--- src/rtl/led_strip_scheduler.sv ---
// Round-robin arbiter that shares one addressable-LED strip driver between N_REQ
// pattern sources, with finish-edge detection, a WAIT timeout and a post-frame latch gap.
module led_strip_scheduler #(
  parameter int N_REQ          = 4,
  parameter int LATCH_CYCLES   = 2500,
  parameter int TIMEOUT_CYCLES = 2000000
) (
  input  logic                   clk,
  input  logic                   reset,
  input  logic [N_REQ-1:0]       req,
  input  logic [24*N_REQ-1:0]    req_color,
  input  logic [7*N_REQ-1:0]     req_index,
  output logic [N_REQ-1:0]       done,
  output logic                   err,
  output logic                   timeout_sticky,
  output logic                   busy,
  output logic                   led_start,
  output logic [23:0]            led_color,
  output logic [6:0]             led_start_index,
  input  logic                   led_finish
);

  localparam int PTR_W = $clog2(N_REQ);
  localparam int TO_W  = $clog2(TIMEOUT_CYCLES);
  localparam int LA_W  = $clog2(LATCH_CYCLES + 1);

  localparam logic [1:0] ST_IDLE  = 2'd0;
  localparam logic [1:0] ST_ISSUE = 2'd1;
  localparam logic [1:0] ST_WAIT  = 2'd2;
  localparam logic [1:0] ST_LATCH = 2'd3;

  logic [1:0]       state_reg;
  logic [1:0]       state_next;
  logic [PTR_W-1:0] ptr_reg;
  logic [PTR_W-1:0] owner_reg;
  logic [TO_W-1:0]  to_cnt_reg;
  logic [LA_W-1:0]  la_cnt_reg;
  logic             led_finish_d_reg;
  logic [N_REQ-1:0] done_reg;
  logic             err_reg;
  logic             sticky_reg;
  logic             led_start_reg;
  logic [23:0]      led_color_reg;
  logic [6:0]       led_index_reg;

  logic [23:0]      color_arr [N_REQ];
  logic [6:0]       index_arr [N_REQ];
  logic [PTR_W:0]   cand_sum  [N_REQ];
  logic [PTR_W-1:0] cand_idx  [N_REQ];
  logic [N_REQ-1:0] cand_req;
  logic [N_REQ-1:0] owner_onehot;
  logic             grant_found;
  logic [PTR_W-1:0] grant_idx;
  logic [PTR_W-1:0] next_ptr;
  logic             finish_edge;
  logic             timeout_hit;
  logic             latch_last;

  // Candidate gi is the requester gi positions above the pointer, wrapped modulo N_REQ.
  genvar gi;
  generate
    for (gi = 0; gi < N_REQ; gi++) begin : g_req
      assign color_arr[gi]    = req_color[24*gi +: 24];
      assign index_arr[gi]    = req_index[7*gi +: 7];
      assign cand_sum[gi]     = {1'b0, ptr_reg} + (PTR_W+1)'(gi);
      assign cand_idx[gi]     = (cand_sum[gi] >= (PTR_W+1)'(N_REQ))
                                ? PTR_W'(cand_sum[gi] - (PTR_W+1)'(N_REQ))
                                : PTR_W'(cand_sum[gi]);
      assign cand_req[gi]     = req[cand_idx[gi]];
      assign owner_onehot[gi] = (owner_reg == PTR_W'(gi));
    end
  endgenerate

  // Scan downward so the nearest candidate to the pointer is the last one written.
  always_comb begin
    grant_found = |cand_req;
    grant_idx   = '0;
    for (int k = N_REQ - 1; k >= 0; k--) begin
      if (cand_req[k]) begin
        grant_idx = cand_idx[k];
      end
    end
  end

  assign next_ptr    = (owner_reg == PTR_W'(N_REQ - 1)) ? '0 : owner_reg + PTR_W'(1);
  assign finish_edge = led_finish & ~led_finish_d_reg;
  assign timeout_hit = (to_cnt_reg == TO_W'(TIMEOUT_CYCLES - 1));
  assign latch_last  = (la_cnt_reg == LA_W'(LATCH_CYCLES - 1));

  always_comb begin
    state_next = state_reg;
    case (state_reg)
      ST_IDLE:  if (grant_found) state_next = ST_ISSUE;
      ST_ISSUE: state_next = ST_WAIT;
      ST_WAIT:  if (finish_edge || timeout_hit) state_next = ST_LATCH;
      ST_LATCH: if (latch_last) state_next = ST_IDLE;
      default:  state_next = ST_IDLE;
    endcase
  end

  always_ff @(posedge clk) begin
    if (reset) begin
      state_reg        <= ST_IDLE;
      ptr_reg          <= '0;
      owner_reg        <= '0;
      to_cnt_reg       <= '0;
      la_cnt_reg       <= '0;
      led_finish_d_reg <= 1'b0;
      done_reg         <= '0;
      err_reg          <= 1'b0;
      sticky_reg       <= 1'b0;
      led_start_reg    <= 1'b0;
      led_color_reg    <= '0;
      led_index_reg    <= '0;
    end else begin
      state_reg        <= state_next;
      led_finish_d_reg <= led_finish;
      done_reg         <= '0;
      err_reg          <= 1'b0;
      led_start_reg    <= 1'b0;
      case (state_reg)
        ST_IDLE: begin
          if (grant_found) begin
            owner_reg     <= grant_idx;
            led_color_reg <= color_arr[grant_idx];
            led_index_reg <= index_arr[grant_idx];
            led_start_reg <= 1'b1;
          end
        end
        ST_ISSUE: begin
          to_cnt_reg <= '0;
        end
        ST_WAIT: begin
          // A finish edge takes priority over a coincident terminal count.
          if (finish_edge) begin
            done_reg   <= owner_onehot;
            la_cnt_reg <= '0;
            ptr_reg    <= next_ptr;
          end else if (timeout_hit) begin
            done_reg   <= owner_onehot;
            err_reg    <= 1'b1;
            sticky_reg <= 1'b1;
            la_cnt_reg <= '0;
            ptr_reg    <= next_ptr;
          end else begin
            to_cnt_reg <= to_cnt_reg + TO_W'(1);
          end
        end
        ST_LATCH: begin
          if (!latch_last) begin
            la_cnt_reg <= la_cnt_reg + LA_W'(1);
          end
        end
        default: ;
      endcase
    end
  end

  assign done            = done_reg;
  assign err             = err_reg;
  assign timeout_sticky  = sticky_reg;
  assign busy            = (state_reg != ST_IDLE);
  assign led_start       = led_start_reg;
  assign led_color       = led_color_reg;
  assign led_start_index = led_index_reg;

endmodule

--- config.mk ---
export PLATFORM = asap7
export DESIGN_NAME = led_strip_scheduler
export DESIGN_NICKNAME = d
export VERILOG_FILES = /design/src/rtl/led_strip_scheduler.sv
export SDC_FILE = /design/constraint.sdc
export NUM_CORES = 1
export LEC_CHECK = 0
export ABC_AREA = 1
export BUFFER_PORTS_ARGS = -buffer_cell BUFx2_ASAP7_75t_R
export CORE_MARGIN = 2
export CORE_UTILIZATION = 35
export CORNER = WC
export CTS_CLUSTER_SIZE = 28
export DETAILED_ROUTE_END_ITERATION = 16
export GPL_ROUTABILITY_DRIVEN = 0
export HOLD_SLACK_MARGIN = 6.0
export SKIP_LAST_GASP = 1
export SYNTH_ARGS = -nofsm -noshare
export SYNTH_HDL_FRONTEND = slang
export SYNTH_SLANG_ARGS = --single-unit
--- constraint.sdc ---
# times in ps, capacitances in fF
create_clock -name clk -period 551 [get_ports clk]
set_input_delay 110.2 -clock clk [delete_from_list [all_inputs] [get_ports clk]]
set_output_delay 110.2 -clock clk [all_outputs]
set_load 0.5 [all_outputs]
--- asap7_excerpts/config.mk ---
# Some lines of asap7/config.mk
# The design's config.mk overrides what is set with ?=.
export DONT_USE_CELLS          = *x1p*_ASAP7* *xp*_ASAP7*
export DONT_USE_CELLS          += SDF* ICG*
export MIN_ROUTING_LAYER       ?= M2
export MIN_CLK_ROUTING_LAYER   ?= M4
export MAX_ROUTING_LAYER       ?= M7
--- asap7_excerpts/tech.lef ---
# Some lines of asap7/lef/asap7_tech_1x_201209.lef
LAYER M2
  TYPE ROUTING ;
  DIRECTION HORIZONTAL ;
  WIDTH 0.018 ;
  PITCH 0.045 0.036 ;
END M2
LAYER M3
  TYPE ROUTING ;
  DIRECTION VERTICAL ;
  PITCH 0.036 ;
  WIDTH 0.018 ;
END M3
LAYER M4
  TYPE ROUTING ;
  DIRECTION HORIZONTAL ;
  PITCH 0.048 ;
  WIDTH 0.024 ;
END M4
LAYER M5
  TYPE ROUTING ;
  DIRECTION VERTICAL ;
  PITCH 0.048 ;
  WIDTH 0.024 ;
END M5
LAYER M6
  TYPE ROUTING ;
  DIRECTION HORIZONTAL ;
  PITCH 0.064 ;
  WIDTH 0.032 ;
END M6
LAYER M7
  TYPE ROUTING ;
  DIRECTION VERTICAL ;
  PITCH 0.064 ;
  WIDTH 0.032 ;
  TYPE ROUTING ;
  DIRECTION VERTICAL ;
END M7
# Some lines of asap7/lef/asap7sc7p5t_28_R_1x_220121a.lef
SITE asap7sc7p5t
  CLASS CORE ;
  SIZE 0.054 BY 0.270 ;
END asap7sc7p5t
--- asap7_excerpts/setRC.tcl ---
# Some lines of asap7/setRC.tcl
# kohm/um and fF/um, for estimates until the routed wires are extracted.
set_layer_rc -layer M2 -resistance 4.62311E-02 -capacitance 1.84542E-01
set_layer_rc -layer M3 -resistance 3.63251E-02 -capacitance 1.53955E-01
set_layer_rc -layer M4 -resistance 2.03083E-02 -capacitance 1.89434E-01
set_layer_rc -layer M5 -resistance 1.93005E-02 -capacitance 1.71593E-01
set_layer_rc -layer M6 -resistance 1.18619E-02 -capacitance 1.76146E-01
set_layer_rc -layer M7 -resistance 1.25311E-02 -capacitance 1.47030E-01
set_wire_rc -signal -resistance 3.23151E-02 -capacitance 1.73323E-01
set_wire_rc -clock -resistance 5.13971E-02 -capacitance 1.44549E-01
--- asap7_excerpts/cells.lib ---
/* An excerpt, not the whole library; the values are those that the flow read. Cells: for some kinds
   of gate, the type with the most total area after synthesis of run 1. It also covers part of the
   worst setup path after layout of run 1. Some of that path's arcs have their delay table, in full.
   Further tables are examples, with their first few index points only. Units and nominal
   conditions, the same in each file, are given once. Other cells, attributes and tables are
   omitted. */
/* asap7/lib/NLDM/asap7sc7p5t_AO_RVT_SS_nldm_211120.lib.gz */
library (asap7sc7p5t_AO_RVT_SS_nldm_211120) {
  delay_model : table_lookup;
  capacitive_load_unit (1,ff);
  leakage_power_unit : "1pW";
  time_unit : "1ps";
  voltage_unit : "1V";
  input_threshold_pct_fall : 50;
  input_threshold_pct_rise : 50;
  nom_temperature : 100;
  nom_voltage : 0.63;
  output_threshold_pct_fall : 50;
  output_threshold_pct_rise : 50;
  slew_lower_threshold_pct_fall : 10;
  slew_lower_threshold_pct_rise : 10;
  slew_upper_threshold_pct_fall : 90;
  slew_upper_threshold_pct_rise : 90;
  operating_conditions (PVT_0P63V_100C) {
    process : 1;
    temperature : 100;
    voltage : 0.63;
  }
  cell (AOI21x1_ASAP7_75t_R) {
    area : 0.11664;
    leakage_power () {
      value : 1808.77;
    }
    pin (Y) {
      direction : output;
      function : "(!A1 * !B) + (!A2 * !B)";
    }
    pin (A1) {
      direction : input;
      capacitance : 1.02945;
    }
    pin (A2) {
      direction : input;
      capacitance : 0.885352;
    }
    pin (B) {
      direction : input;
      capacitance : 1.06635;
    }
  }
}
/* asap7/lib/NLDM/asap7sc7p5t_INVBUF_RVT_SS_nldm_220122.lib.gz */
library (asap7sc7p5t_INVBUF_RVT_SS_nldm_211120) {
  lu_table_template (delay_template_7x7_x1) {
    variable_1 : input_net_transition;
    variable_2 : total_output_net_capacitance;
  }
  cell (BUFx6f_ASAP7_75t_R) {
    area : 0.1458;
    pin (Y) {
      direction : output;
      function : "A";
      timing () {
        related_pin : "A";
        timing_sense : positive_unate;
        timing_type : combinational;
        cell_rise (delay_template_7x7_x1) {
          index_1 ("5, 10, 20, 40, 80, 160, 320");
          index_2 ("2.88, 5.76, 11.52, 23.04, 46.08, 92.16, 184.32");
          values ( \
            "20.5335, 24.3213, 31.0418, 43.7513, 68.6791, 118.332, 217.476", \
            "22.4354, 26.2877, 32.9521, 45.683, 70.6435, 120.283, 219.439", \
            "26.0903, 29.8465, 36.5101, 49.2132, 74.2049, 123.891, 223.056", \
            "32.6793, 36.4116, 43.1712, 55.8653, 80.8319, 130.511, 229.672", \
            "41.9632, 45.89, 52.7456, 65.4894, 90.5078, 140.126, 239.295", \
            "55.0518, 59.2984, 66.3618, 79.146, 104.113, 153.693, 252.871", \
            "72.2747, 77.3622, 84.9622, 97.9026, 122.668, 172.183, 271.924" \
          );
        }
      }
    }
    pin (A) {
      direction : input;
      capacitance : 1.11924;
    }
  }
}
/* asap7/lib/NLDM/asap7sc7p5t_OA_RVT_SS_nldm_211120.lib.gz */
library (asap7sc7p5t_OA_RVT_SS_nldm_211120) {
  lu_table_template (delay_template_7x7_x1) {
    variable_1 : input_net_transition;
    variable_2 : total_output_net_capacitance;
  }
  cell (OAI21x1_ASAP7_75t_R) {
    area : 0.11664;
    leakage_power () {
      value : 1909.21;
    }
    pin (Y) {
      direction : output;
      function : "(!A1 * !A2) + (!B)";
      timing () {
        related_pin : "A1";
        timing_sense : negative_unate;
        timing_type : combinational;
        cell_fall (delay_template_7x7_x1) {
          index_1 ("5, 10, 20, 40, 80, 160, 320");
          index_2 ("0.72, 1.44, 2.88, 5.76, 11.52, 23.04, 46.08");
          values ( \
            "10.7625, 14.0003, 20.3536, 32.9316, 58.0303, 108.173, 208.434", \
            "12.0554, 15.3365, 21.7456, 34.3535, 59.4565, 109.616, 209.887", \
            "14.4147, 17.9204, 24.3574, 37.0268, 62.2047, 112.372, 212.595", \
            "17.9391, 22.0894, 29.4123, 42.3568, 67.5714, 117.476, 217.801", \
            "23.0167, 28.4098, 37.3755, 52.2025, 78.2571, 128.292, 228.581", \
            "29.6326, 37.0388, 48.958, 67.7813, 97.8503, 150.134, 250.372", \
            "37.9143, 48.3251, 64.6455, 89.9423, 128.052, 189.172, 294.402" \
          );
        }
      }
    }
    pin (A1) {
      direction : input;
      capacitance : 1.02824;
    }
    pin (A2) {
      direction : input;
      capacitance : 0.874367;
    }
    pin (B) {
      direction : input;
      capacitance : 1.16756;
    }
  }
}
/* asap7/lib/NLDM/asap7sc7p5t_SEQ_RVT_SS_nldm_220123.lib */
library (asap7sc7p5t_SEQ_RVT_SS_nldm_220123) {
  power_lut_template (passive_power_template_7x1) {
    variable_1 : input_transition_time;
  }
  cell (DFFHQNx1_ASAP7_75t_R) {
    area : 0.2916;
    leakage_power () {
      value : 3148.24;
    }
    pin (QN) {
      direction : output;
      function : "IQN";
    }
    pin (CLK) {
      direction : input;
      capacitance : 0.446638;
      internal_power () {
        when : "(!D * !QN)";
        fall_power (passive_power_template_7x1) {
          index_1 ("5, 10, 20");
          values ( \
            "0.451302, 0.449199, 0.445102" \
          );
        }
      }
    }
    pin (D) {
      direction : input;
      capacitance : 0.524726;
    }
    ff (IQN,IQNN) {
      clocked_on : "CLK";
      next_state : "!D";
    }
  }
}
/* asap7/lib/NLDM/asap7sc7p5t_SIMPLE_RVT_SS_nldm_211120.lib.gz */
library (asap7sc7p5t_SIMPLE_RVT_SS_nldm_211120) {
  lu_table_template (delay_template_7x7_x1) {
    variable_1 : input_net_transition;
    variable_2 : total_output_net_capacitance;
  }
  cell (NOR2x1_ASAP7_75t_R) {
    area : 0.08748;
    pin (Y) {
      direction : output;
      function : "(!A * !B)";
      timing () {
        related_pin : "B";
        timing_sense : negative_unate;
        timing_type : combinational;
        cell_rise (delay_template_7x7_x1) {
          index_1 ("5, 10, 20, 40, 80, 160, 320");
          index_2 ("0.72, 1.44, 2.88, 5.76, 11.52, 23.04, 46.08");
          values ( \
            "12.1889, 16.9342, 26.1668, 44.5129, 81.1016, 154.208, 300.317", \
            "13.4956, 18.2622, 27.5688, 45.9378, 82.7083, 155.675, 301.895", \
            "16.5138, 21.2471, 30.6211, 48.9933, 85.4895, 158.619, 304.702", \
            "20.4932, 26.8619, 36.9603, 55.316, 91.9271, 164.929, 310.919", \
            "25.4163, 33.7926, 47.462, 68.3238, 104.858, 177.894, 323.032", \
            "30.898, 42.3245, 60.5409, 88.2329, 130.883, 203.894, 349.498", \
            "36.5327, 51.5052, 75.9461, 112.316, 169.817, 256.109, 400.973" \
          );
        }
      }
    }
    pin (A) {
      direction : input;
      capacitance : 0.940205;
    }
    pin (B) {
      direction : input;
      capacitance : 0.955654;
    }
  }
}
# Word level (Yosys, flattened, before mapping)
# Cells that the tools add are included.
dict set report word_totals {
  register_bits 78
  output_inout_bits 39
  inputBits 131
}
dict set report op_classes {
  n_mux 40
  bitwise_logic 6
  eq_ne 15
  n_reduce_logical 17
  add_sub_neg 10
  magnitude_cmp 9
}
# operator count
set ops {}
lappend ops {{binary-select mux 24 bit (select 2 bit)} 1}
lappend ops {{two-way mux 24 bit} 2}
lappend ops {{two-way mux 21 bit} 2}
lappend ops {{one-hot mux 21 bit (2 select lines)} 1}
lappend ops {{two-way mux 12 bit} 3}
lappend ops {{two-way mux 2 bit} 14}
lappend ops {{one-hot mux 12 bit (2 select lines)} 1}
lappend ops {{adder 21 x 1 -> 21 bit (second input constant)} 1}
lappend ops {{== test 21 bit (second input constant)} 1}
lappend ops {{binary-select mux 7 bit (select 2 bit)} 1}
lappend ops {{two-way mux 7 bit} 2}
lappend ops {{adder 12 x 1 -> 12 bit (second input constant)} 1}
lappend ops {{== test 12 bit (second input constant)} 1}
lappend ops {{>= comparator 3 bit (second input constant)} 4}
lappend ops {{< comparator 2 x 3 -> 1 bit (second input constant)} 4}
lappend ops {{!= test 2 bit (second input constant)} 6}
lappend ops {{AND reduction 3 bit} 4}
lappend ops {{binary-select mux 1 bit (select 2 bit)} 4}
lappend ops {{== test 2 bit (second input constant)} 4}
lappend ops {{two-way mux 4 bit} 2}
lappend ops {{one-hot mux 2 bit (4 select lines)} 1}
lappend ops {{nonzero test 2 bit} 4}
lappend ops {{subtractor 2 x 1 -> 2 bit (second input constant)} 4}
lappend ops {{adder 2 x 2 -> 3 bit (second input constant)} 2}
lappend ops {{other kinds (15)} 27}

# Logic depth before layout (Yosys ltp)
# Gate-level depths: netlist of run 1.
dict set report depth {
  depth_word 13
  depth_mapped 13
}

# Least setup slack after synthesis of run 1
# No wires, ideal clock.
dict set report synth_path {
  path_kind {flip-flop to flip-flop}
  from {register ptr_reg[0]}
  to {register led_color_reg[13] (netlist: led_color[13])}
  stages_incl_launch_ff 14
  period_less_slack_ps 515.9
  setup_time_ps 29.3
  slack_ps 35.1
  arrival_time_ps 486.6
  n_path_buf 2
  cell_sequence {DFFHQNx1 BUFx6f NAND2x2 INVx2 NOR2x1 AND3x1 NAND2x1 NAND2x2 INVx2 NAND2x2 BUFx4f AO21x1 AOI21x1 NOR2x2}
}
dict set report synth_between {
  elab_chain_cells 13
}
# element line_no
set synth_rtl {}
lappend synth_rtl {{start: declaration} 34} ;# logic [PTR_W-1:0] ptr_reg;
lappend synth_rtl {{start signal: assignment} 138} ;# ptr_reg <= next_ptr;
lappend synth_rtl {{start signal: assignment} 144} ;# ptr_reg <= next_ptr;
lappend synth_rtl {{adder 2 x 2 -> 3 bit} 65} ;# assign cand_sum[gi] = {1'b0, ptr_reg} + (PTR_W+1)'(gi);
lappend synth_rtl {{>= comparator 3 bit / subtractor 2 x 1 -> 2 bit (equally long branches)} {66, 67}}
lappend synth_rtl {{two-way mux 2 bit} 67} ;# ? PTR_W'(cand_sum[gi] - (PTR_W+1)'(N_REQ))
lappend synth_rtl {{binary-select mux 1 bit (select 2 bit)} 69} ;# assign cand_req[gi] = req[cand_idx[gi]];
lappend synth_rtl {{two-way mux 1 bit (not written as such)} 69}
lappend synth_rtl {{two-way mux 2 bit (4 in a row)} 79} ;# if (cand_req[k]) begin
lappend synth_rtl {{inverter 2 -> 3 bit (not written as such)} 125} ;# led_color_reg <= color_arr[grant_idx];
lappend synth_rtl {{binary-select mux 24 bit (select 2 bit)} 125}
lappend synth_rtl {{two-way mux 24 bit (not written as such) (2 in a row)} 125}
lappend synth_rtl {{end signal: assignment} 125}
lappend synth_rtl {{end: declaration} 43} ;# logic [23:0] led_color_reg;
# Several ways; a longest one is shown, not always the timed one. The select of a mux whose other input is x is not followed.
# A chain may end at the register's enable or synchronous reset.

# Worst setup path in the final report of run 1
dict set report layout_path {
  from {register ptr_reg[0]}
  to {register led_color_reg[15] (netlist: led_color[15])}
}
# The elaborated chain is that of the path after synthesis.

# Use of the excerpt's cells after synthesis of run 1
# cell count area_um2
set synth_cells_by_type {}
lappend synth_cells_by_type {DFFHQNx1 78 22.745}
lappend synth_cells_by_type {AOI21x1 92 10.731}
lappend synth_cells_by_type {OAI21x1 78 9.098}
lappend synth_cells_by_type {NOR2x1 61 5.336}
lappend synth_cells_by_type {BUFx6f 5 0.729}
lappend synth_cells_by_type {{other types (25)} 466 40.095}
lappend synth_cells_by_type {total 780 88.734}

# Worst setup path after layout of run 1, arc by arc
# With extracted wires. A load is pins plus wire; the timer also models wire resistance, so a delay can differ from the table's value at that load.
dict set report layout_path_start {
  path_kind {flip-flop to flip-flop}
  launch_clock_arrival_ps 93.5
}
# cell arc edge_in_out wire_delay_in_ps input_slew_ps fanout load_fF arc_delay_ps
set layout_path_arcs {}
lappend layout_path_arcs {DFFHQNx1 {CLK -> QN} {rise -> rise} 0.0 37.1 1 1.13 84.6}
lappend layout_path_arcs {BUFx6f {A -> Y} {rise -> rise} 0.0 33.9 14 14.35 43.3}
lappend layout_path_arcs {INVx2 {A -> Y} {rise -> fall} 2.2 42.8 5 5.31 30.7}
lappend layout_path_arcs {NAND2x1 {A -> Y} {fall -> rise} 0.5 36.2 1 1.97 34.6}
lappend layout_path_arcs {NAND2x2 {A -> Y} {rise -> fall} 0.2 41.9 4 3.55 24.1}
lappend layout_path_arcs {AND2x2 {A -> Y} {fall -> fall} 0.4 28.7 1 1.02 36.7}
lappend layout_path_arcs {NOR2x1 {B -> Y} {fall -> rise} 0.1 13.4 2 1.64 20.5}
lappend layout_path_arcs {INVx1 {A -> Y} {rise -> fall} 0.1 32.8 1 1.88 23.6}
lappend layout_path_arcs {NOR2x2 {A -> Y} {fall -> rise} 0.1 26.9 2 2.57 23.3}
lappend layout_path_arcs {NOR2x2 {A -> Y} {rise -> fall} 0.2 32.1 2 3.39 26.5}
lappend layout_path_arcs {INVx3 {A -> Y} {fall -> rise} 0.6 29.9 6 7.36 29.1}
lappend layout_path_arcs {BUFx6f {A -> Y} {rise -> rise} 1.2 43.0 14 11.82 42.9}
lappend layout_path_arcs {AND2x2 {B -> Y} {rise -> rise} 3.3 37.8 1 1.16 37.3}
lappend layout_path_arcs {OAI21x1 {A1 -> Y} {rise -> fall} 0.1 16.8 1 1.91 19.1}
lappend layout_path_arcs {NOR2x2 {A -> Y} {fall -> rise} 0.2 28.0 1 0.57 16.6}
dict set report layout_path_end {
  arrival_time_ps 595.7
  required_ps 625.3
  slack_ps 29.6
}

==> results of run 1 <==
## worst max-delay path by stage
stage                           from  slack, ps  depth (start not counted)                 end
final                     ptr_reg[0]         30                         14       led_color[15]
after global routing      ptr_reg[0]          4                         14       led_color[15]
after CTS                 ptr_reg[0]         24                         14       led_color[22]
after detailed placement      req[2]         16                         13  led_start_index[6]
after global placement        req[2]         21                         13       led_color[13]
after floorplan           ptr_reg[0]         35                         13       led_color[13]
## worst max-delay path: stages (launching register included)
cell,delay (ps)
DFFHQNx1,85
BUFx6f,43
INVx2,31
NAND2x1,35
NAND2x2,24
AND2x2,37
NOR2x1,20
INVx1,24
NOR2x2,23
NOR2x2,27
INVx3,29
BUFx6f,43
AND2x2,37
OAI21x1,19
NOR2x2,17
## through the flow
stage               instance area [sq um]   util  hold slack, ps  cells  power, mW
floorplan                            88.7      -            90.2    780      0.325
global placement                      105  0.422            98.7   1064      0.377
detailed placement                    105  0.422            98.6   1064      0.377
CTS                                   106  0.428            38.1   1078      0.452
global route                          106  0.429            34.6   1078      0.468
finish                                106  0.429            41.3   1078      0.450
## report_power, final
| part | internal (mW) | switching [mW] |
|---|---|---|
| combinational | 0.0883 | 0.116 |
| clock | 0.0325 | 0.0464 |
| sequential | 0.159 | 0.00604 |
| total | 0.280 | 0.168 |
## final cells by class
cell class | count | area (sq um)
inverters | 127 | 5.67
multi-input cells | 533 | 56.4
flip-flops and latches | 78 | 22.7
repair buffers | 210 | 16.6
clock inverters | 3 | 0.248
clock buffers | 11 | 1.20
fillers | 1327 | 141
well taps | 116 | 3.38
## logic make-up (layout without fill, tap and decap cells)
family,after synthesis,count (layout),synth area share
flip-flops,78,78,0.256
buffers and inverters,169,351,0.109
AO/OA/AOI/OAI,257,257,0.312
XOR/XNOR,16,16,0.0289
AND/OR/NAND/NOR,260,260,0.294
## cells in the final DEF (no fill, tap or decap), types with 2 or more instances in the layout
master and instances:
AND2x2 46, AND3x1 24, AND4x1 6, AND5x1 4, AO21x1 71, AOI21x1 92, BUFx2 188, BUFx3 8
BUFx4 9, BUFx6f 14, DFFHQNx1 78, INVx1 120, INVx2 6, INVx3 3, NAND2x1 47, NAND2x2 4
NAND3x1 29, NOR2x1 61, NOR2x2 9, NOR3x1 3, OA21x2 15, OAI21x1 78, OR2x2 2, OR3x1 22
OR4x1 2, XNOR2x2 2, XOR2x2 14
## metal layers
layer	vias up	global-route usage	wire [microns]
M4	133	0.0422	264
M3	364	0.127	994
M2	3624	0.135	789
M7	-	0	0
M1	2894	-	-
M5	0	0.0320	189
M6	0	0	0
## what timing repair did
action	4_1_cts	5_1_grt
endpoints found under the hold margin	0	0
endpoints found under the setup margin	0	11
gates resized for setup	0	3
==> impl_results.md, run 1 <==
- Worst min-delay path class: in2reg
- Final global-route overflow total: 0
- Num CTS Buffers: 9
- Hold Path Origin: req_index[21]
- Clk pin slew, worst setup/hold paths: 39 ps
- DR vias/cell: 6.51
- HPWL reported at the end of detailed placement: 1830 microns
- Gr usage total: 0.0681
- Clk Latency, worst-skew pair: 95 ps
- Crit start category: flip-flop
- Share of the synthesized area in the top cell type: 0.256
- FF-to-FF path depth: 14
- Core area: 248 sq um
- Layout area overhead: 19.8%
- Unrepaired setup endpoints after global routing: false
- Worst-path fanout max: 14
- Setup Fix Bufs, Post-CTS: 0
- Fin crit share: 0.946
- DP Worst Slack: 16.0 ps
- Static Leak: 1280 nW
- Peak supply drop: 0.00118 V
- Relative slew slack: 0.414
- Antenna fix cells: 0
- Reg-to-Reg Start: ptr_reg[0]
- CTS tree: done
- Syn nets: 911
- Initial DRC Count: 181
- Cell variety after synth: 30
- Die area: 397 sq um
- Main flop type after synthesis: DFFHQNx1
- Outcome: finished clean
- Gate Count Post-Synth: 780
- Setup TNS: 0 ps
- Post-route DRC: 0
- Routed WL: 2240 microns
- Final hold vios: 0
- Max clock buf depth: 2
- Largest cells by area after synthesis: DFFHQNx1 26%, AOI21x1 12%, OAI21x1 10%, AO21x1 7.0%, NOR2x1 6.0%
- Avg Cell Area, Syn: 0.114 sq um
- Max reg flops: 24
- Layout cell share with drive strength beyond 1: 0.337
- Synth Cell Area: 88.7 sq um
- Global-route wire length before repair: 3460 microns
- CP required: 625 ps
- Register area share after synthesis: 0.256
- # setup viols final: 0
- Register-to-register setup slack: 30 ps
- Crit path capture type: flip-flop
- Per-cell routed wire length: 2.08 microns
- Clock Skews: 7.81 ps
- Vias in the first global route: 6725
- Yosys Warn Count: 1
- WP data arrival: 596 ps
- Slew at the pin closest to its max-slew limit: 187 ps
- Hold path depth: 3
- Setup WS post-layout: 29.6 ps
- End of the worst hold path: led_start_index[0]
- Rows: 58
- Final min period: 521 ps
- Synth cell count leaders: 120 x INVx1, 92 x AOI21x1, 78 x DFFHQNx1, 78 x OAI21x1, 71 x AO21x1
- Final-report max-slew violation count: 0
- Root buf cell: BUFx4
- Max cap viols: 0
- First drt pass iteration count: 4
- Synthesized flop and latch total: 78
- CP Class: reg2reg
- Pwr per Cell Area: 4230 nW/um^2
- IO buf count: 169
- Vias: 7015
- Post-synth ARST share: 0
- Clock sinks: 78
- Final nets: 1090
- Max H-tree Level: 3
- Routed Antenna Nets: 0
- Die Wd: 19.9 microns
- Initial Utilization: 0.358
- Pin count of the biggest net entering global routing: 31
- Biggest area consumer among synthesized cells: DFFHQNx1
- Hold_buf cts: 0
- Count leader, synth: INVx1
- Die Ht: 19.9 microns
- Reg-to-reg endpoint: led_color[15]
- Num ports: 170
- Peak Freq: 1920 MHz
Note: power is estimated with default switching activity, not from simulation.
==> run 2, diff against run 1 <==
--- a/config.mk
+++ b/config.mk
@@ -7,6 +7,8 @@
 export LEC_CHECK = 0
 export ABC_AREA = 1
 export BUFFER_PORTS_ARGS = -buffer_cell BUFx2_ASAP7_75t_R
+export CELL_PAD_IN_SITES_DETAIL_PLACEMENT = 1
+export CELL_PAD_IN_SITES_GLOBAL_PLACEMENT = 1
 export CORE_MARGIN = 2
 export CORE_UTILIZATION = 35
 export CORNER = WC
@@ -14,6 +16,7 @@
 export DETAILED_ROUTE_END_ITERATION = 16
 export GPL_ROUTABILITY_DRIVEN = 0
 export HOLD_SLACK_MARGIN = 6.0
+export PLACE_DENSITY_LB_ADDON = 0.1
 export SKIP_LAST_GASP = 1
 export SYNTH_ARGS = -nofsm -noshare
 export SYNTH_HDL_FRONTEND = slang
==> impl_results.md, run 2 (synthesis results as in run 1) <==
- Outcome: finished clean
- Num ports: 170 (unchanged)
- Slew at the pin closest to its max-slew limit: 191 ps (+3.30 ps)
- Gr usage total: 0.0761 (+0.00796)
- CTS tree: done
- Root buf cell: BUFx4
- Tot Pwr: 0.447 mW (-0.50%)
- Global-route wire length before repair: 3850 microns (+11%)
- Final nets: 1081 (-0.83%)
- Initial Utilization: 0.358 (unchanged)
- Highest metal used: M5
- Post-route DRC: 0 (unchanged)
- Worst min-delay path class: in2reg
- Most frequent CP cell: NOR2x2
- Clk pin slew, worst setup/hold paths: 39 ps (about the same)
- # setup viols final: 0 (unchanged)
- Per-cell routed wire length: 2.30 microns (+11%)
- Slowest cell on crit path: DFFHQNx1
- Peak Freq: 1890 MHz (-1.7%)
- Register share of total power: 0.370 (+0.002)
- Routed WL: 2470 microns (+10%)
- Vias: 7125 (+1.6%)
- Die area: 397 sq um (unchanged)
- Most frequent cells in the layout: 184 x BUFx2, 120 x INVx1, 92 x AOI21x1
- Worst-path fanout max: 27 (+13)
- Clk pwr share: 0.179 (+0.003)
- Cell Chain, Critical Path: BUFx6f -> INVx2 -> NAND2x1 -> NAND2x2 -> AND2x2 -> NOR2x1 -> INVx1 -> NOR2x2 -> NOR2x2 -> INVx3 -> BUFx6f -> AND2x2 -> OAI21x1 -> NOR2x2
- Crit path capture type: flip-flop
- Pin count of the biggest net entering global routing: 31 (unchanged)
- Max clock buf depth: 2 (unchanged)
- Layout Cells excl Fill: 1071 (-0.65%)
- IO buf count: 169 (unchanged)
- Fillers: 1714 (+29%)
- Pwr per Cell Area: 4240 nW/um^2 (+0.24%)
- First drt pass iteration count: 4 (unchanged)
- Die Ht: 19.9 microns (unchanged)
- Routed Antenna Nets: 0 (unchanged)
- Vias in the first global route: 7298 (+8.5%)
- Rows: 58 (unchanged)
- Static Leak: 1260 nW (-1.6%)
- Die Wd: 19.9 microns (unchanged)
- Num CTS Buffers: 9 (unchanged)
- Wire length on M2: 891 microns (+13%)
- DR vias/cell: 6.65 (+2.2%)
- Sw Ratio: 0.379 (+0.00448)
- Crit start category: flip-flop
- WP data arrival: 604 ps (+9 ps)
- Initial DRC Count: 111 (-39%)
- Final global-route overflow total: 0 (unchanged)
- CP Class: reg2reg
- Clock Skews: 7.40 ps (-0.412 ps)
- Final min period: 530 ps (+8.84 ps)
- CP max stage delay: 84 ps (about the same)
- FF-to-FF path depth: 14 (unchanged)
- Core area: 248 sq um (unchanged)
- Clk Latency, worst-skew pair: 95 ps (about the same)
- Placed Cells: 1054 (-0.94%)
- Max cap viols: 0 (unchanged)
- Layout cell share with drive strength beyond 1: 0.334 (-0.00277)
- Setup WS post-layout: 20.8 ps (-8.84 ps)
- M4 WL: 259 microns (-1.9%)
- HPWL reported at the end of detailed placement: 2040 microns (+11%)
- Hold Path Origin: req_color[77]
- Final-report max-slew violation count: 0 (unchanged)
- Hold path depth: 3 (unchanged)
- Hold_buf cts: 0 (unchanged)
- Max H-tree Level: 3 (unchanged)
- Unrepaired setup endpoints after global routing: false
- Reg-to-Reg Start: ptr_reg[0]
- Final hold vios: 0 (unchanged)
- Worst Setup SP: ptr_reg[0]
- Antenna fix cells: 0 (unchanged)
- DP Worst Slack: 9.82 ps (-6.18 ps)
- CP required: 625 ps (about the same)
- Switching power of the nets: 0.170 mW (+0.69%)
- Layout area overhead: 18.9%
- Peak supply drop: 0.00107 V (-9.2%)
- Internal: 0.277 mW (-1.2%)
- Comb power frac: 0.451 (-0.006)
- Setup TNS: 0 ps (unchanged)
- Max reg flops: 24 (unchanged)
- Relative slew slack: 0.404 (-0.0103)
- Most common cell after layout, fill and taps aside: BUFx2
- M3 wire len: 1150 microns (+16%)
- Clock sinks: 78 (unchanged)
- Fin crit share: 0.962 (+0.0160)
-- run 2: layout make-up --
| cell class | count | area, sq um | share of cell area |
|---|---|---|---|
| Clock buffer | 13 | 1.30 | 0.0123 |
| Clock inverter | 3 | 0.219 | 0.00207 |
| Inverter | 127 | 5.69 | 0.0539 |
| Multi-Input combinational cell | 533 | 56.5 | 0.535 |
| Sequential cell | 78 | 22.7 | 0.216 |
| Tap cell | 116 | 3.38 | 0.0321 |
| Timing Repair Buffer | 201 | 15.7 | 0.149 |
-- run 2: metal layers --
metal / global-route usage / up-vias
M1: - / 2878
M2: 0.150 / 3784
M3: 0.150 / 338
M4: 0.0424 / 125
M5: 0.0297 / 0
M6: 0 / 0
M7: 0 / -
-- run 2: worst max-delay path, delay by kind of cell (launching register included) --
| kind | cells | cell delay, ps |
|---|---|---|
| simple gates | 8 | 230 |
| buf+inv | 5 | 164 |
| flops | 1 | 84 |
| compound gates | 1 | 20 |
-- run 2: path summary, 6_finish.rpt --
kind	end	slack, ps
setup / recovery	led_start_index[6]	21
setup reg to reg	led_start_index[6]	21
hold reg to reg	done[2]	92
hold / removal	led_color[5]	42
-- run 2: power by group through the flow --
stage	Combinational, mW	Sequential [mW]	Clock (mW)
after floorplan	0.154	0.171	0
after global placement	0.201	0.171	0
after detailed placement	0.204	0.172	0
after CTS	0.204	0.166	0.0825
after global routing	0.215	0.166	0.0862
final	0.202	0.165	0.0801
-- run 2: through the flow --
step / area [sq um] / hold slack [ps] / util
global placement: 104 / 97.0 / 0.419
detailed placement: 104 / 97.7 / 0.419
finish: 106 / 42.3 / 0.426
global route: 106 / 34.4 / 0.426
CTS: 105 / 36.0 / 0.425
floorplan: 88.7 / 90.2 / -
-- run 2: repair_timing --
action | CTS | global route
setup endpoints to repair | 0 | 21
resized for setup | 0 | 4
setup buffers | 0 | 1
==> run 3, diff against run 2 <==
--- a/config.mk
+++ b/config.mk
@@ -7,6 +7,7 @@
 export LEC_CHECK = 0
 export ABC_AREA = 1
 export BUFFER_PORTS_ARGS = -buffer_cell BUFx2_ASAP7_75t_R
+export CAP_MARGIN = 25
 export CELL_PAD_IN_SITES_DETAIL_PLACEMENT = 1
 export CELL_PAD_IN_SITES_GLOBAL_PLACEMENT = 1
 export CORE_MARGIN = 2
@@ -17,6 +18,7 @@
 export GPL_ROUTABILITY_DRIVEN = 0
 export HOLD_SLACK_MARGIN = 6.0
 export PLACE_DENSITY_LB_ADDON = 0.1
+export REMOVE_ABC_BUFFERS = 1
 export SKIP_LAST_GASP = 1
 export SYNTH_ARGS = -nofsm -noshare
 export SYNTH_HDL_FRONTEND = slang
==> impl_results.md, run 3 (synthesis results as in run 1) <==
- Outcome: finished clean
- Per-cell routed wire length: 2.31 microns (+0.31%)
- CP Capture Point: led_color[14]
- Dpl cell area: 104 sq um (+0.42%)
- CTS tree: done
- Wire length on M2: 933 microns (+4.7%)
- Vias in the first global route: 7336 (+0.52%)
- Register-to-register setup slack: 21 ps (about the same)
- Post-route DRC: 0 (unchanged)
- Rows: 58 (unchanged)
- Max reg flops: 24 (unchanged)
- Peak Freq: 1890 MHz (about the same)
- First drt pass iteration count: 4 (unchanged)
- Most frequent cells in the layout: 192 x BUFx2, 120 x INVx1, 92 x AOI21x1
- Reg-to-reg endpoint: led_color[14]
- Gr usage total: 0.0756 (-0.000499)
- Initial DRC Count: 110 (-0.90%)
- CP Class: reg2reg
- Grt peak-use layer: M2
- FF-to-FF path depth: 14 (unchanged)
- Crit path capture type: flip-flop
- Reg-to-Reg Start: ptr_reg[0]
- Final-report max-slew violation count: 0 (unchanged)
- Final nets: 1089 (+0.74%)
- Die Ht: 19.9 microns (unchanged)
- Fillers: 1732 (+1.1%)
- Most common cell after layout, fill and taps aside: BUFx2
- Post-route cell area: 107 sq um (+1.7%)
- M4 usage: 0.0225 (-0.0199)
- Tot Pwr: 0.497 mW (+11%)
- Max H-tree Level: 3 (unchanged)
- WP data arrival: 608 ps (+4 ps)
- M3 wire len: 1140 microns (-0.87%)
- Clk Latency, worst-skew pair: 98 ps (+3 ps)
- Num CTS Buffers: 9 (unchanged)
- Clock Skews: 7.41 ps (+0.0160 ps)
- DR vias/cell: 6.60 (-0.81%)
- Crit path max-delay family: simple AND/OR/NAND/NOR gates
- Max cap viols: 0 (unchanged)
- Pin count of the biggest net entering global routing: 31 (unchanged)
- Final core utilization: 0.433 (+0.00718)
- Initial Utilization: 0.358 (unchanged)
- # setup viols final: 0 (unchanged)
- Most frequent CP cell: NOR2x2
- Slowest cell on crit path: DFFHQNx1
- Die area: 397 sq um (unchanged)
- CP required: 628 ps (+3 ps)
- GR Util M2: 0.156 (+0.00608)
- Routed WL: 2490 microns (+1.1%)
- Slew at the pin closest to its max-slew limit: 220 ps (+29.4 ps)
- WP depth: 14 (unchanged)
- Num ports: 170 (unchanged)
- Vias: 7120 (-0.070%)
- Max clock buf depth: 2 (unchanged)
- IO buf count: 169 (unchanged)
- HPWL reported at the end of detailed placement: 2060 microns (+1.0%)
- Unrepaired setup endpoints after global routing: true
- Cell Chain, Critical Path: BUFx6f -> INVx2 -> NAND2x1 -> NAND2x1 -> AND2x2 -> NOR2x1 -> INVx1 -> NOR2x2 -> NOR2x2 -> INVx3 -> BUFx3 -> AND2x2 -> OAI21x1 -> NOR2x2
- Antenna fix cells: 0 (unchanged)
- Clk pin slew, worst setup/hold paths: 42 ps (+3 ps)
- Layout cell share with drive strength beyond 1: 0.340 (+0.00553)
- Peak supply drop: 0.00143 V (+33%)
- Final hold vios: 0 (unchanged)
- Final global-route overflow total: 0 (unchanged)
- CP max stage delay: 86 ps (+2 ps)
- Worst-path fanout max: 14 (-48%)
- M4 WL: 187 microns (-28%)
- Core area: 248 sq um (unchanged)
- Final min period: 530 ps (+0.209 ps)
- Clock sinks: 78 (unchanged)
- Relative slew slack: 0.312 (-0.0919)
- Die Wd: 19.9 microns (unchanged)
- Routing usage on M3: 0.152 (+0.00174)
- Static Leak: 1300 nW (+3.4%)
- Fin crit share: 0.963 (about the same)
- Worst min-delay path class: in2reg
- Root buf cell: BUFx4
- Worst Setup SP: ptr_reg[0]
- Routed Antenna Nets: 0 (unchanged)
- Layout area overhead: 20.9%
- Crit start category: flip-flop
- CP bufs+invs: 5 (unchanged)
- Global-route wire length before repair: 3820 microns (-0.83%)
- Pwr per Cell Area: 4630 nW/um^2 (+9.1%)
-- run 3: cell count changes in the layout (fill, tap and decap cells not counted), moves of 2 or more --
cell,previous run,this run
BUFx2,184,192
INVx6,0,2
INVx3,5,2
BUFx6f,13,9
BUFx24,0,3
BUFx12f,0,2
-- run 3: where the power goes --
part / total [mW] / internal (mW) / leakage [nW] / switching [mW]
Sequential: 0.166 / 0.159 / 208 / 0.00643
Clock: 0.124 / 0.0699 / 50.8 / 0.0540
Combinational: 0.207 / 0.0882 / 1040 / 0.117
-- run 3: repair_timing --
action / CTS / global route
resized for setup: 0 / 9
endpoints found under the hold margin: 0 / 0
setup buffers: 0 / 1
hold buffers: 0 / 0
endpoints found under the setup margin: 0 / 38
-- run 3: per-layer routing --
layer | share of wire | vias to the layer above
M1 | - | 2894
M2 | 0.37 | 3766
M3 | 0.46 | 329
M4 | 0.075 | 131
M5 | 0.091 | 0
M6 | 0 | 0
M7 | 0 | -
-- run 3: stage by stage --
step           std cells  hold WS [ps]  TNS (ps)  setup slack [ps]
2_1_floorplan        738          90.2     -9661              -287
3_3_place_gp        1062          97.1         0              15.3
3_5_place_dp        1062          95.6     -1.89            -0.955
4_1_cts             1078          36.3         0              4.33
5_1_grt             1079          31.9     -4.56             -1.85
6_report            1079          39.2         0              20.6
-- run 3: final cells by class --
type / count / area [sq um] / share of cell area
multi-input combinational: 533 / 56.4 / 0.526
sequential: 78 / 22.8 / 0.212
timing repair buffer: 209 / 16.4 / 0.153
inverter: 127 / 5.67 / 0.0529
tap: 116 / 3.38 / 0.0315
clock buffer: 13 / 2.30 / 0.0215
clock inverter: 3 / 0.306 / 0.00285
-- run 3: worst min-delay path by stage --
stage,start,to,slack [ps],depth (start not counted)
3_3_place_gp,owner_reg[1],done[2],97,1
6_report,req_color[79],led_color[7],39,3
2_1_floorplan,owner_reg[1],done[2],90,1
3_5_place_dp,owner_reg[1],done[2],96,1
5_1_grt,req_color[79],led_color[7],32,3
4_1_cts,req_color[94],led_color[22],36,3
-- run 3: worst min-delay path: cells and delay by family --
kind                   cells  cell delay (ps)
AOI/OAI and AO/OA          1               15
buffers and inverters      1               24
and+or+nand+nor            1               13
